==> src/rtl/multi_edge_detect.sv <==
// Multi-channel edge detector: synchroniser, glitch filter, rise/fall strobes,
// sticky event flags with interrupt, and a saturating global event counter.
module multi_edge_detect #(
    parameter int WIDTH         = 4,
    parameter int SYNC_STAGES   = 2,
    parameter int FILTER_CYCLES = 3,
    parameter int CNT_W         = 8
) (
    input  logic             clk,
    input  logic             reset,
    input  logic [WIDTH-1:0] a_i,
    input  logic [WIDTH-1:0] rise_en_i,
    input  logic [WIDTH-1:0] fall_en_i,
    input  logic [WIDTH-1:0] clr_i,
    input  logic             cnt_clr_i,
    output logic [WIDTH-1:0] level_o,
    output logic [WIDTH-1:0] rising_edge_o,
    output logic [WIDTH-1:0] falling_edge_o,
    output logic [WIDTH-1:0] sticky_o,
    output logic             irq_o,
    output logic [CNT_W-1:0] evt_count_o
);

    localparam int CW = $clog2(FILTER_CYCLES) + 1;
    localparam int NW = $clog2(2 * WIDTH + 1);
    localparam int SW = CNT_W + NW + 1;
    localparam logic [CW-1:0]    CTHR = CW'(FILTER_CYCLES - 1);
    localparam logic [CNT_W-1:0] CMAX = '1;

    logic [WIDTH-1:0] s;

    generate
        if (SYNC_STAGES == 0) begin : g_nosync
            assign s = a_i;
        end else begin : g_sync
            logic [WIDTH-1:0] sync_q [SYNC_STAGES];
            always_ff @(posedge clk) begin
                if (reset) begin
                    for (int i = 0; i < SYNC_STAGES; i++) sync_q[i] <= '0;
                end else begin
                    sync_q[0] <= a_i;
                    for (int i = 1; i < SYNC_STAGES; i++) sync_q[i] <= sync_q[i-1];
                end
            end
            assign s = sync_q[SYNC_STAGES-1];
        end
    endgenerate

    logic [WIDTH-1:0] level_q, level_d;
    logic [CW-1:0]    cnt_q [WIDTH];
    logic [CW-1:0]    cnt_d [WIDTH];
    logic [WIDTH-1:0] rise_q, rise_d;
    logic [WIDTH-1:0] fall_q, fall_d;
    logic [WIDTH-1:0] sticky_q, sticky_d;
    logic [CNT_W-1:0] evt_q, evt_d;
    logic [NW-1:0]    n_evt;
    logic [SW-1:0]    sum;

    always_comb begin
        level_d = level_q;
        rise_d  = '0;
        fall_d  = '0;
        for (int i = 0; i < WIDTH; i++) begin
            cnt_d[i] = cnt_q[i];
            if (s[i] == level_q[i]) begin
                cnt_d[i] = '0;
            end else if (cnt_q[i] == CTHR) begin
                level_d[i] = s[i];
                cnt_d[i]   = '0;
                rise_d[i]  = s[i] & rise_en_i[i];
                fall_d[i]  = ~s[i] & fall_en_i[i];
            end else begin
                cnt_d[i] = cnt_q[i] + CW'(1);
            end
        end
    end

    always_comb begin
        n_evt = '0;
        for (int i = 0; i < WIDTH; i++) begin
            n_evt = n_evt + NW'(rise_d[i]) + NW'(fall_d[i]);
        end
        // Sticky set has priority over clear so no event is ever lost
        sticky_d = (sticky_q & ~clr_i) | rise_d | fall_d;
        sum = (cnt_clr_i ? '0 : SW'(evt_q)) + SW'(n_evt);
        if (sum > SW'(CMAX)) evt_d = CMAX;
        else                 evt_d = sum[CNT_W-1:0];
    end

    always_ff @(posedge clk) begin
        if (reset) begin
            level_q  <= '0;
            rise_q   <= '0;
            fall_q   <= '0;
            sticky_q <= '0;
            evt_q    <= '0;
            for (int i = 0; i < WIDTH; i++) cnt_q[i] <= '0;
        end else begin
            level_q  <= level_d;
            rise_q   <= rise_d;
            fall_q   <= fall_d;
            sticky_q <= sticky_d;
            evt_q    <= evt_d;
            for (int i = 0; i < WIDTH; i++) cnt_q[i] <= cnt_d[i];
        end
    end

    assign level_o        = level_q;
    assign rising_edge_o  = rise_q;
    assign falling_edge_o = fall_q;
    assign sticky_o       = sticky_q;
    assign irq_o          = |sticky_q;
    assign evt_count_o    = evt_q;

endmodule

==> config.mk <==
export PLATFORM = asap7
export DESIGN_NAME = multi_edge_detect
export DESIGN_NICKNAME = d
export VERILOG_FILES = /design/src/rtl/multi_edge_detect.sv
export SDC_FILE = /design/constraint.sdc
export NUM_CORES = 1
export LEC_CHECK = 0
export ABC_AREA = 1
export BUFFER_PORTS_ARGS = -buffer_cell BUFx2_ASAP7_75t_R
export CAP_MARGIN = 20
export CORE_MARGIN = 1
export CORE_UTILIZATION = 57
export CORNER = TC
export DETAILED_ROUTE_END_ITERATION = 10
export PLACE_DENSITY = 0.88
export SLEW_MARGIN = 10
export SYNTH_ARGS = -nofsm -noshare
export SYNTH_HDL_FRONTEND = slang
export SYNTH_SLANG_ARGS = --single-unit
==> constraint.sdc <==
# times in ps, capacitances in fF
create_clock -name clk -period 770 [get_ports clk]
set_clock_uncertainty 10 [all_clocks]
set_input_delay 77 -clock clk [delete_from_list [all_inputs] [get_ports clk]]
set_output_delay 77 -clock clk [all_outputs]
set_load 2 [all_outputs]
# Word-level counts from Yosys, hierarchy flattened
# Memory sizes are Yosys's and may differ from the RTL's.
# Index checks and enable logic that the tools add are counted.
# Widths: inputs -> output; s select.
[totals]
ff_bits = 24
n_memories = 2
mem_bits_rw = 20
inputBits = 19
[mem_list]
columns = ["memory", "depth", "word_bits", "read_ports", "rd_ports_with_merged_regs", "wr", "line", "rtl"]
rows = [
  ["cnt_q", 4, 3, 4, 0, 4, "50", "logic [CW-1:0] cnt_q [WIDTH];"],
  ["g_sync.sync_q", 2, 4, 2, 0, 2, "36", "logic [WIDTH-1:0] sync_q [SYNC_STAGES];"],
]
[classes]
bitwise = 26
reduce_logical = 5
mux = 35
n_eq_ne = 8
addsub = 12
n_lt_le_gt_ge = 1
[ops]
columns = ["operator", "n"]
rows = [
  ["$mux 3", 12],
  ["$mux 1", 19],
  ["$add 4x1->4", 4],
  ["$mux 8", 2],
  ["$add 3x1->3 const B", 4],
  ["$eq 3x2->1 const B", 4],
  ["$add 8x4->9", 1],
  ["$gt 9x8->1 const B", 1],
  ["$and 1x1->1", 8],
  ["$mux 4", 2],
  ["$not 1->1", 8],
  ["$or 4x4->4", 2],
  ["$reduce_and 2->1", 4],
  ["$or 1x1->1", 6],
  ["$add 3x1->4", 1],
  ["$and 4x4->4", 1],
  ["$eq 1x1->1", 4],
  ["$not 4->4", 1],
  ["$reduce_or 4->1", 1],
  ["$add 2x1->3", 1],
  ["$add 1x1->2", 1],
]

# Longest topological paths before layout
# Gate-level depths: netlist of run 1.
# An unclocked memory read counts as a cell.
[depth]
word_depth = 15
depth_mapped = 15
ltp_nobuf = 15

# Worst setup path before layout of run 1
# OpenSTA, ideal clock, no wires.
[synth_path]
kind = "register to register"
from = "memory cnt_q[0][0] in the netlist's numbering"
to = "register evt_q[0], in the netlist evt_count_o[0]"
stages_incl_launch_ff = 14
path_slack_ps = 162.7
arrival_ps = 575.8
required_time_ps = 738.4
period_less_slack_ps = 607.3
cell_sequence = "DFFHQNx1 > NAND3x2 > NOR2x2 > FAx1 > FAx1 > FAx1 > INVx1 > FAx1 > FAx1 > MAJx2 > AOI21x1 > OR2x2 > BUFx6f > AOI21x1"
[synth_rtl]
columns = ["item", "line", "rtl"]
rows = [
  ["start, declared", "50", ""],
  ["end signal, assigned", "103", "evt_q <= evt_d;"],
  ["end, declared", "55", "logic [CNT_W-1:0] evt_q, evt_d;"],
]

==> results.md, run 1 <==
- MaxCap Viol Count: 0
- Clock buffer depth: 2
- Fillers: 310
- Wl on M2: 220 um
- Largest family of logic cells by synthesized area: simple AND/OR/NAND/NOR gates
- WL final: 553 um
- Pwr/cell area: 2650 nW/um^2
- CTS sink cnt: 44
- Die height: 9.89 um
- Vias: 2231
- Drt pass-1 iters: 4
- # port buffers: 43
- Crit path launch type: register
- Final setup TNS: 0 ps
- Cts repair resizes: 0
- Clock buffers created by TritonCTS: 5
- Cell count after synthesis: 274
- ANT nets after route: 0
- Clk pwr share: 29.8%
- Post-synth top flop: DFFHQNx1
- Pleak: 38.2 nW
- Final setup viols: 0
- Largest net degree at the start of global routing: 22
- Placed wire-length estimate: 456 um
- Worst EP required: 799 ps
- Slew Limit Fails: 0
- Synth top area cells: DFFHQNx1 (36%), NOR2x1 (7.4%), NAND2x1 (5.9%)
- CTS Hold Bufs: 0
- Placer Congestion: 0.545
- Slew headroom: 48.6%
- Ports: 44
- Die area: 97.8 sq um
- Worst setup EP type: register
- Max Clock Freq: 1550 MHz
- Commonest cells post-synth: INVx1 (45), DFFHQNx1 (44), NOR2x1 (30)
- Worst Hold Endpoint: g_sync.sync_q[0][3]
- Synth cell types: 31
- Syn. warnings: 1
- Area share of and/or/nand/nor cells after synthesis: 31.6%
- Clock-pin slew on the worst setup and hold paths: 38 ps
- Post-Syn Area: 35.5 sq um
- Chip Width: 9.89 um
- Synth area leader: DFFHQNx1
- Worst path max stage delay: 110 ps
- Xor/xnor share of the synthesized area: 6.33%
- Syn Nets: 298
- Place WS: 121 ps
- Crit path max fanout: 5
- Core Region: 59.2 sq um
- Post-synthesis compound-gate area fraction: 13.9%
- Final net count: 342
- Asr flop ratio synth: 0%
- WP data arrival: 672 ps
- RSZ-0062 raised after global routing: no
- Drt via density: 5.97
- Count leader, synth: INVx1
- Fraction of layout cells with a size suffix above 1: 35.2%
- Hold Path Stages: 2
- DR iter-0 viols: 20
- Min cycle time layout: 644 ps
- WL M4: 49 um
- Avg Inst Size Synth: 0.129 sq um
- Worst R2R Path Depth: 12
- CP dominant cell by count: FAx1
- Hold Crit Start: a_i[3]
- Synth Register Bits: 44
- Worst setup path class: register to register
- Worst VDD drop: 0.000686 V
- Status: finished, final reports clean
- P_int: 0.0818 mW
- Vias in the first global route: 2198
- GRT overflow: 0
- HP Class: input port to register
- Skew-Pair Late Insertion Delay: 54 ps
- Reg2reg start: cnt_q[0][0]
- Switching Fraction: 23.2%
- R2r endpoint: evt_count_o[0]
- Fin. Hold Viols: 0
- Initial core utilization: 59.9%
- Final routed DRC violation total: 0
- Combinational power share: 5.8%
- First-pass GRT wire length: 936 um
- P&R area growth vs syn: 13.6%
- Antenna cell count: 0
- Yosys top cell area share: 36.2%
- Worst slew pin tran: 165 ps
- CTS tree: built
- Post-CTS Setup Bufs: 0
- M3 wire len: 264 um
- Routed length per instance: 1.48 um
- Gr usage total: 7.36%
- Root Driver: BUFx2
- Period utilization: 83.6%
- Reg2Reg Setup Slack: 126 ps
- Setup WS post-layout: 126 ps
- Crit-path cells: NAND3x2 -> NOR2x2 -> FAx1 -> FAx1 -> FAx1 -> INVx1 -> FAx1 -> FAx1 -> MAJx2 -> AOI21x1 -> OR2x2 -> AOI21x1
- Adder-cell share of the synthesized area: 3.25%
- Placement row count: 28
- Seq/Total Area, Yosys: 36.2%
- Sequential power share: 64.5%
- CTS H-tree depth: 2
- NetSw: 0.0248 mW
- Crit path max-delay cell type: FAx1
worst max-delay path, delay by kind of cell, from the launching register on:
kind | cells | cell delay (ps)
AO/OA/AOI/OAI | 2 | 28
adder cells (fa/ha/maj) | 6 | 390
buffers and inverters | 1 | 19
AND/OR/NAND/NOR | 3 | 98
flip-flops | 1 | 82
layout by cell type (no fill, tap or decap):
cell,n
NOR2x1,30
AND3x4,1
OAI21x1,14
INVx3,1
NOR3x1,4
OA211x2,1
AND4x1,4
XOR2x2,13
NOR2x2,5
BUFx4f,2
NAND3x1,5
AOI21x1,17
AND3x1,8
OR4x1,1
FAx1,5
AND2x2,15
MAJx2,1
OA21x2,9
INVx1,45
XNOR2x2,1
AO21x1,3
OR3x1,2
NAND2x2,1
INVx4,1
BUFx2,48
OR2x2,1
NAND2x1,24
INVx2,8
DFFHQNx1,44
NAND3x2,4
worst max-delay path by stage:
stage | startpoint | slack [ps] | endpoint
after floorplan | cnt_q[0][0] | 163 | evt_count_o[0]
after global placement | rise_en_i[1] | 136 | evt_count_o[3]
after global routing | cnt_q[3][0] | 96 | evt_count_o[0]
after CTS | cnt_q[3][0] | 123 | evt_count_o[2]
after detailed placement | rise_en_i[1] | 121 | evt_count_o[0]
final | cnt_q[0][0] | 126 | evt_count_o[0]
state kept, by name (all words and copies together) (netlist names):
register	count
sticky_o	4
g_sync.sync_q	8
falling_edge_o	4
evt_count_o	8
level_o	4
cnt_q	12
rising_edge_o	4
stage by stage:
| stage | cells | power [mW] | area, sq um | util [%] | hold slack, ps |
|---|---|---|---|---|---|
| 2_1_floorplan | 274 | 0.0761 | 35.5 | - | 38.7 |
| 3_3_place_gp | 367 | 0.0779 | 39.7 | 67.1 | 39.0 |
| 3_5_place_dp | 367 | 0.0780 | 39.7 | 67.1 | 39.3 |
| 4_1_cts | 374 | 0.107 | 40.3 | 68.1 | 24.9 |
| 5_1_grt | 374 | 0.109 | 40.3 | 68.1 | 21.1 |
| 6_report | 374 | 0.107 | 40.3 | 68.1 | 25.7 |
routing by layer:
metal	part of all wire [%]	global-route usage, %
M5	3.3	2.28
M2	40	15.7
M7	0	0
M6	0	0
M4	8.9	3.22
M3	48	14.6
logic make-up after synthesis:
logic type                 Yosys count
AOI/OAI and AO/OA                   44
adders and majority gates            6
buffers and inverters               61
xor gates and xnor gates            14
DFF                                 44
and+or+nand+nor                    105
power by group through the flow:
| stage | sequential (mW) | combinational (mW) | clock (mW) |
|---|---|---|---|
| 2_1_floorplan | 0.0717 | 0.00438 | 0 |
| 3_3_place_gp | 0.0718 | 0.00610 | 0 |
| 3_5_place_dp | 0.0718 | 0.00618 | 0 |
| 4_1_cts | 0.0687 | 0.00619 | 0.0323 |
| 5_1_grt | 0.0688 | 0.00648 | 0.0341 |
| 6_report | 0.0687 | 0.00617 | 0.0317 |
area by class of cell:
cell class                      count  area, sq um  area share [%]
Tap cell                           56         1.63            4.05
Timing Repair Buffer               43         3.13            7.78
Sequential cell                    44         12.8            31.8
Clock buffer                        7        0.598            1.48
Inverter                           55         2.60            6.44
Multi-Input combinational cell    169         19.5            48.4
No activity file was read; power rests on OpenSTA's default activity.
==> run 2: changes to the inputs <==
--- a/config.mk
+++ b/config.mk
@@ -9,10 +9,10 @@
 export BUFFER_PORTS_ARGS = -buffer_cell BUFx2_ASAP7_75t_R
 export CAP_MARGIN = 20
 export CORE_MARGIN = 1
-export CORE_UTILIZATION = 57
+export CORE_UTILIZATION = 51
 export CORNER = TC
 export DETAILED_ROUTE_END_ITERATION = 10
-export PLACE_DENSITY = 0.88
+export PLACE_DENSITY = 0.84
 export SLEW_MARGIN = 10
 export SYNTH_ARGS = -nofsm -noshare
 export SYNTH_HDL_FRONTEND = slang
==> constraint.sdc (replaced) <==
# times in ps, capacitances in fF
create_clock -name clk -period 531 [get_ports clk]
set_clock_uncertainty 10 [all_clocks]
set_input_delay 53.1 -clock clk [delete_from_list [all_inputs] [get_ports clk]]
set_output_delay 53.1 -clock clk [all_outputs]
set_load 2 [all_outputs]
==> run 2 against run 1 <==
Net effect:
- the flow now finishes with violations (negative setup slack)
- non-clock buffer count up 36
- die area up 9.3%
- final cell count up 11%
- via count up 4.1%
- register-to-register slack worse by 150 ps
- sequential power up 44%
- critical endpoint is now evt_count_o[6]
- largest cell class unchanged
==> results.md, run 2 (synthesized netlist as in run 1, its figures left out) <==
- Most frequent cells in the layout: BUFx2 (52), INVx1 (45), DFFHQNx1 (41)
- Fraction of layout cells with a size suffix above 1: 42.8%
- Final net count: 378
- Worst VDD drop: 0.00121 V
- Chip Width: 10.3 um
- Core Region: 66.9 sq um
- CTS sink cnt: 44
- WP data arrival: 587 ps
- Fin. Hold Viols: 0
- CP dominant cell by count: FAx1
- Combinational power share: 7.2%
- Storage cell area: 12.9 sq um
- Most common library cell in the layout ignoring fill and taps: BUFx2
- Crit path max fanout: 4
- Final routed DRC violation total: 0
- Die area: 107 sq um
- Cts repair resizes: 0
- WL final: 574 um
- First-pass GRT wire length: 992 um
- Status: finished, violations left
- Min cycle time layout: 556 ps
- Setup WS post-layout: -25.3 ps
- CP top delay family: adder cells
- Vias: 2322
- Worst setup path class: register to register
- Switching Fraction: 25.3%
- Crit path launch type: register
- Root Driver: BUFx2
- CTS H-tree depth: 2
- Clk pwr share: 28.8%
- Power Total: 0.155 mW
- CTS tree: built
- Routed length per instance: 1.38 um
- Pleak: 44.7 nW
- Worst EP required: 561 ps
- Hold Crit Start: clr_i[1]
- Critical Path Start: cnt_q[1][0]
- Die height: 10.3 um
- Crit-path cells: NAND3x2 -> NOR2x2 -> FAx1 -> FAx1 -> FAx1 -> INVx1 -> FAx1 -> AND2x2 -> AOI21x1 -> AOI21x1 -> OAI21x1 -> BUFx3 -> NAND3x1 -> AOI21x1
- M3 wire len: 292 um
- ANT nets after route: 0
- Multi-input gate area: 19.5 sq um
- Ports: 44
- Largest net degree at the start of global routing: 22
- Slew Limit Fails: 0
- Period utilization: 105%
- Drt pass-1 iters: 3
- Wl on M2: 215 um
- Crit path max-delay cell type: FAx1
- Worst slew pin tran: 166 ps
- NetSw: 0.0392 mW
- GRT overflow: 0
- Pwr/cell area: 3550 nW/um^2
- Worst setup EP type: register
- Vias in the first global route: 2358
- Reg2reg start: cnt_q[1][0]
- HP Class: input port to register
- Top layer in use: M5
- Skew-Pair Late Insertion Delay: 55 ps
- Max Clock Freq: 1800 MHz
- Placer Congestion: 0.506
- Gr usage total: 7.08%
- WL M4: 36 um
- Antenna cell count: 0
- Slew headroom: 48.1%
- DR iter-0 viols: 40
- Drt via density: 5.60
- # port buffers: 43
- P&R area growth vs syn: 22.8%
- MaxCap Viol Count: 0
- Placed wire-length estimate: 484 um
- Max FFs per register: 12
- Failing checks: negative setup slack
- Worst path max stage delay: 80 ps
- P_int: 0.115 mW
- Top reg by flops: cnt_q
- Fillers: 349
- Placement row count: 30
- Clock buffers created by TritonCTS: 5
- Clock-pin slew on the worst setup and hold paths: 41 ps
- Sequential power share: 64.1%
- Initial core utilization: 53.0%
- Clock buffer depth: 2
- Place WS: -52.8 ps
- Buffers & Inverters on Critical Path: 2
- RSZ-0062 raised after global routing: yes
- Final setup viols: 8
[run 2: power groups by stage]
| stage | clock network (mW) | logic, mW | registers (mW) |
|---|---|---|---|
| 2_1_floorplan | 0 | 0.00635 | 0.104 |
| 3_3_place_gp | 0 | 0.0105 | 0.104 |
| 3_5_place_dp | 0 | 0.0106 | 0.104 |
| 4_1_cts | 0.0451 | 0.0111 | 0.0991 |
| 5_1_grt | 0.0479 | 0.0116 | 0.0992 |
| 6_report | 0.0445 | 0.0111 | 0.0991 |
[run 2: worst min-delay path, cell delays in order]
cell and delay [ps]:
BUFx2 14, OAI21x1 8, AO21x1 19
[run 2: routing by layer]
layer | vias to the layer above | track usage, %
M7 | - | 0
M6 | 0 | 0
M5 | 0 | 3.12
M4 | 28 | 1.91
M3 | 82 | 15.0
M2 | 1225 | 14.3
M1 | 987 | -
[run 2: what timing repair did]
item	4_1_cts	5_1_grt
pin swaps	10	6
setup endpoints to repair	8	8
endpoints found under the hold margin	4	0
setup buffers	4	4
hold buffers	4	0
[run 2: area by class of cell]
type                       count  share of cell area (%)
tap                           60                    4.02
multi-input combinational    169                    44.8
inverter                      55                    5.96
timing repair buffer          79                    14.3
sequential                    44                    29.6
clock buffer                   5                   0.837
clock inverter                 3                   0.502
[run 2: worst paths after layout]
path,slack (ps),end,cells after the start
max,-25,evt_count_o[6],14
min,9,sticky_o[1],3
max reg2reg,-25,evt_count_o[6],14
min reg2reg,35,g_sync.sync_q[0][5],1
[run 2: per-stage QoR]
| step | hold WS (ps) | setup TNS [ps] | area (sq um) | util [%] | std cells |
|---|---|---|---|---|---|
| finish | 8.65 | -162 | 43.5 | 65.1 | 415 |
| global route | 7.47 | -369 | 43.5 | 65.1 | 415 |
| CTS | 7.69 | -161 | 43.2 | 64.5 | 411 |
| detailed placement | 39.7 | -380 | 42.0 | 62.8 | 396 |
| global placement | 39.2 | -317 | 42.0 | 62.8 | 396 |
| floorplan | 38.7 | -370 | 35.5 | - | 274 |
==> run 3: changes to the inputs <==
--- a/config.mk
+++ b/config.mk
@@ -8,10 +8,13 @@
 export ABC_AREA = 1
 export BUFFER_PORTS_ARGS = -buffer_cell BUFx2_ASAP7_75t_R
 export CAP_MARGIN = 20
+export CELL_PAD_IN_SITES_DETAIL_PLACEMENT = 2
+export CELL_PAD_IN_SITES_GLOBAL_PLACEMENT = 2
 export CORE_MARGIN = 1
-export CORE_UTILIZATION = 51
+export CORE_UTILIZATION = 33
 export CORNER = TC
 export DETAILED_ROUTE_END_ITERATION = 10
+export MAX_ROUTING_LAYER = M5
 export PLACE_DENSITY = 0.84
 export SLEW_MARGIN = 10
 export SYNTH_ARGS = -nofsm -noshare
==> run 3 against run 2 <==
Net effect:
- the flow still finishes with violations (negative setup slack)
- worst hold slack lost 2.4 ps
- fmax shrank 0.91%
- worst setup slack lost 5.1 ps
- final cell count grew 3.6%
- first-iteration DRC count shrank 18%
- sequential share of layout area shrank 0.34 points
- critical path type unchanged
- largest cell class unchanged
- highest routed layer unchanged
==> results.md, run 3 (synthesized netlist as in run 1, its figures left out) <==
- Status: finished, violations left
- Failing checks: negative setup slack
- Largest net degree at the start of global routing: 22
- # port buffers: 43
- First-pass GRT wire length: 1.16 mm
- Crit path max fanout: 4
- HP Class: input port to register
- Non-Filler Instances: 430
- Ports: 44
- Slew headroom: 44.1%
- Worst slew pin tran: 179 ps
- Chip Width: 12.4 um
- WP data arrival: 597 ps
- Vias: 2285
- Fillers: 673
- Skew-Pair Late Insertion Delay: 57 ps
- Most frequent cells in the layout: BUFx2 (52), INVx1 (45), DFFHQNx1 (41)
- CTS H-tree depth: 2
- Worst VDD drop: 0.00175 V
- Initial core utilization: 33.5%
- Pwr/cell area: 3550 nW/um^2
- P&R area growth vs syn: 24.2%
- WL final: 693 um
- Dpl cell area: 42.6 sq um
- Worst setup path class: register to register
- Fin. Hold Viols: 0
- Vias in the first global route: 2530
- Placed cells: 413
- Placed wire-length estimate: 581 um
- Root Driver: BUFx2
- M3 wire len: 369 um
- Final setup viols: 8
- Final routed DRC violation total: 0
- CTS sink cnt: 44
- Placement row count: 38
- Antenna cell count: 0
- Min Hold Slack: 6.20 ps
- Wl on M2: 259 um
- Die height: 12.4 um
- CTS tree: built
- Design Area, Final: 44.0 sq um
- Top reg by flops: cnt_q
- Placer Congestion: 0.566
- WL M4: 35 um
- Drt pass-1 iters: 2
- GRT overflow: 0
- Clock buffer depth: 2
- ANT nets after route: 0
- MaxCap Viol Count: 0
- Worst EP required: 567 ps
- Setup WS post-layout: -30.5 ps
- Pleak: 44.6 nW
- Slew Limit Fails: 0
- Drt via density: 5.31
- Routed length per instance: 1.61 um
- Worst setup EP type: register
- Clock-pin slew on the worst setup and hold paths: 43 ps
- Fraction of layout cells with a size suffix above 1: 42.9%
- Core Region: 106 sq um
- Final net count: 377
- Most common library cell in the layout ignoring fill and taps: BUFx2
- Die area: 153 sq um
- Max Clock Freq: 1780 MHz
- Crit path launch type: register
- DR iter-0 viols: 33
- Period utilization: 106%
- RSZ-0062 raised after global routing: yes
- Min cycle time layout: 561 ps
- Gr usage total: 7.73%
- Clock buffers created by TritonCTS: 5
- Reg2Reg Setup Slack: -30 ps
- Max FFs per register: 12
==> run 3: final timing paths <==
check             cells past startpoint                 from             endpoint
hold / removal                        3             clr_i[1]          sticky_o[1]
setup / recovery                     15          cnt_q[1][1]       evt_count_o[5]
setup reg to reg                     15          cnt_q[1][1]       evt_count_o[5]
hold reg to reg                       1  g_sync.sync_q[0][1]  g_sync.sync_q[0][5]
==> run 3: cell type report <==
type,count,area [sq um],area share [%]
clock buffers,5,0.365,0.828
clock inverters,3,0.219,0.497
inverters,55,2.60,5.89
multi-input cells,169,19.6,44.6
flip-flops and latches,44,12.9,29.2
well taps,76,2.22,5.03
repair buffers,78,6.14,13.9
==> run 3: through the flow <==
step                      worst slack (ps)  setup TNS (ps)  total power, mW  utilization, %
after floorplan                      -54.5            -370            0.110               -
after global placement               -34.7            -248            0.114            40.3
after CTS                            -34.7            -235            0.157            41.5
after detailed placement             -41.5            -299            0.115            40.3
after global routing                 -52.2            -390            0.161            41.6
final                                -30.5            -200            0.156            41.6
==> run 3: critical path, cell delays in order, from the launching register on <==
cell,delay [ps]
DFFHQNx2,71
INVx4,10
NAND3x2,20
NOR2x2,18
FAx1,64
FAx1,71
FAx1,72
INVx1,19
FAx1,48
NOR2x1,29
INVx1,18
OAI21x1,14
AOI21x1,19
OAI21x1,24
AND3x4,33
NOR2x2,8
==> run 3: what timing repair did <==
item,in CTS,in global routing
setup buffers,3,2
endpoints found under the setup margin,8,8
hold endpoints to repair,4,0
gates resized for setup,1,0
pin swaps,9,4
hold buffers,4,0
==> run 3: layer usage <==
layer  vias to the layer above  global-route usage [%]  share of wire (%)
M7                           -                       -                  0
M5                           0                    2.07                4.2
M2                        1211                    11.3                 37
M1                         983                       -                  -
M4                          28                    1.58                5.1
M3                          63                    13.7                 53
M6                           0                       -                  0
==> run 3: power by group <==
part | switching (mW) | leakage (nW) | internal [mW] | total, mW
Sequential | 0.000988 | 9.85 | 0.0982 | 0.0992
Combinational | 0.00604 | 34.2 | 0.00524 | 0.0113
Clock | 0.0338 | 0.571 | 0.0120 | 0.0459
Total | 0.0408 | 44.6 | 0.115 | 0.156
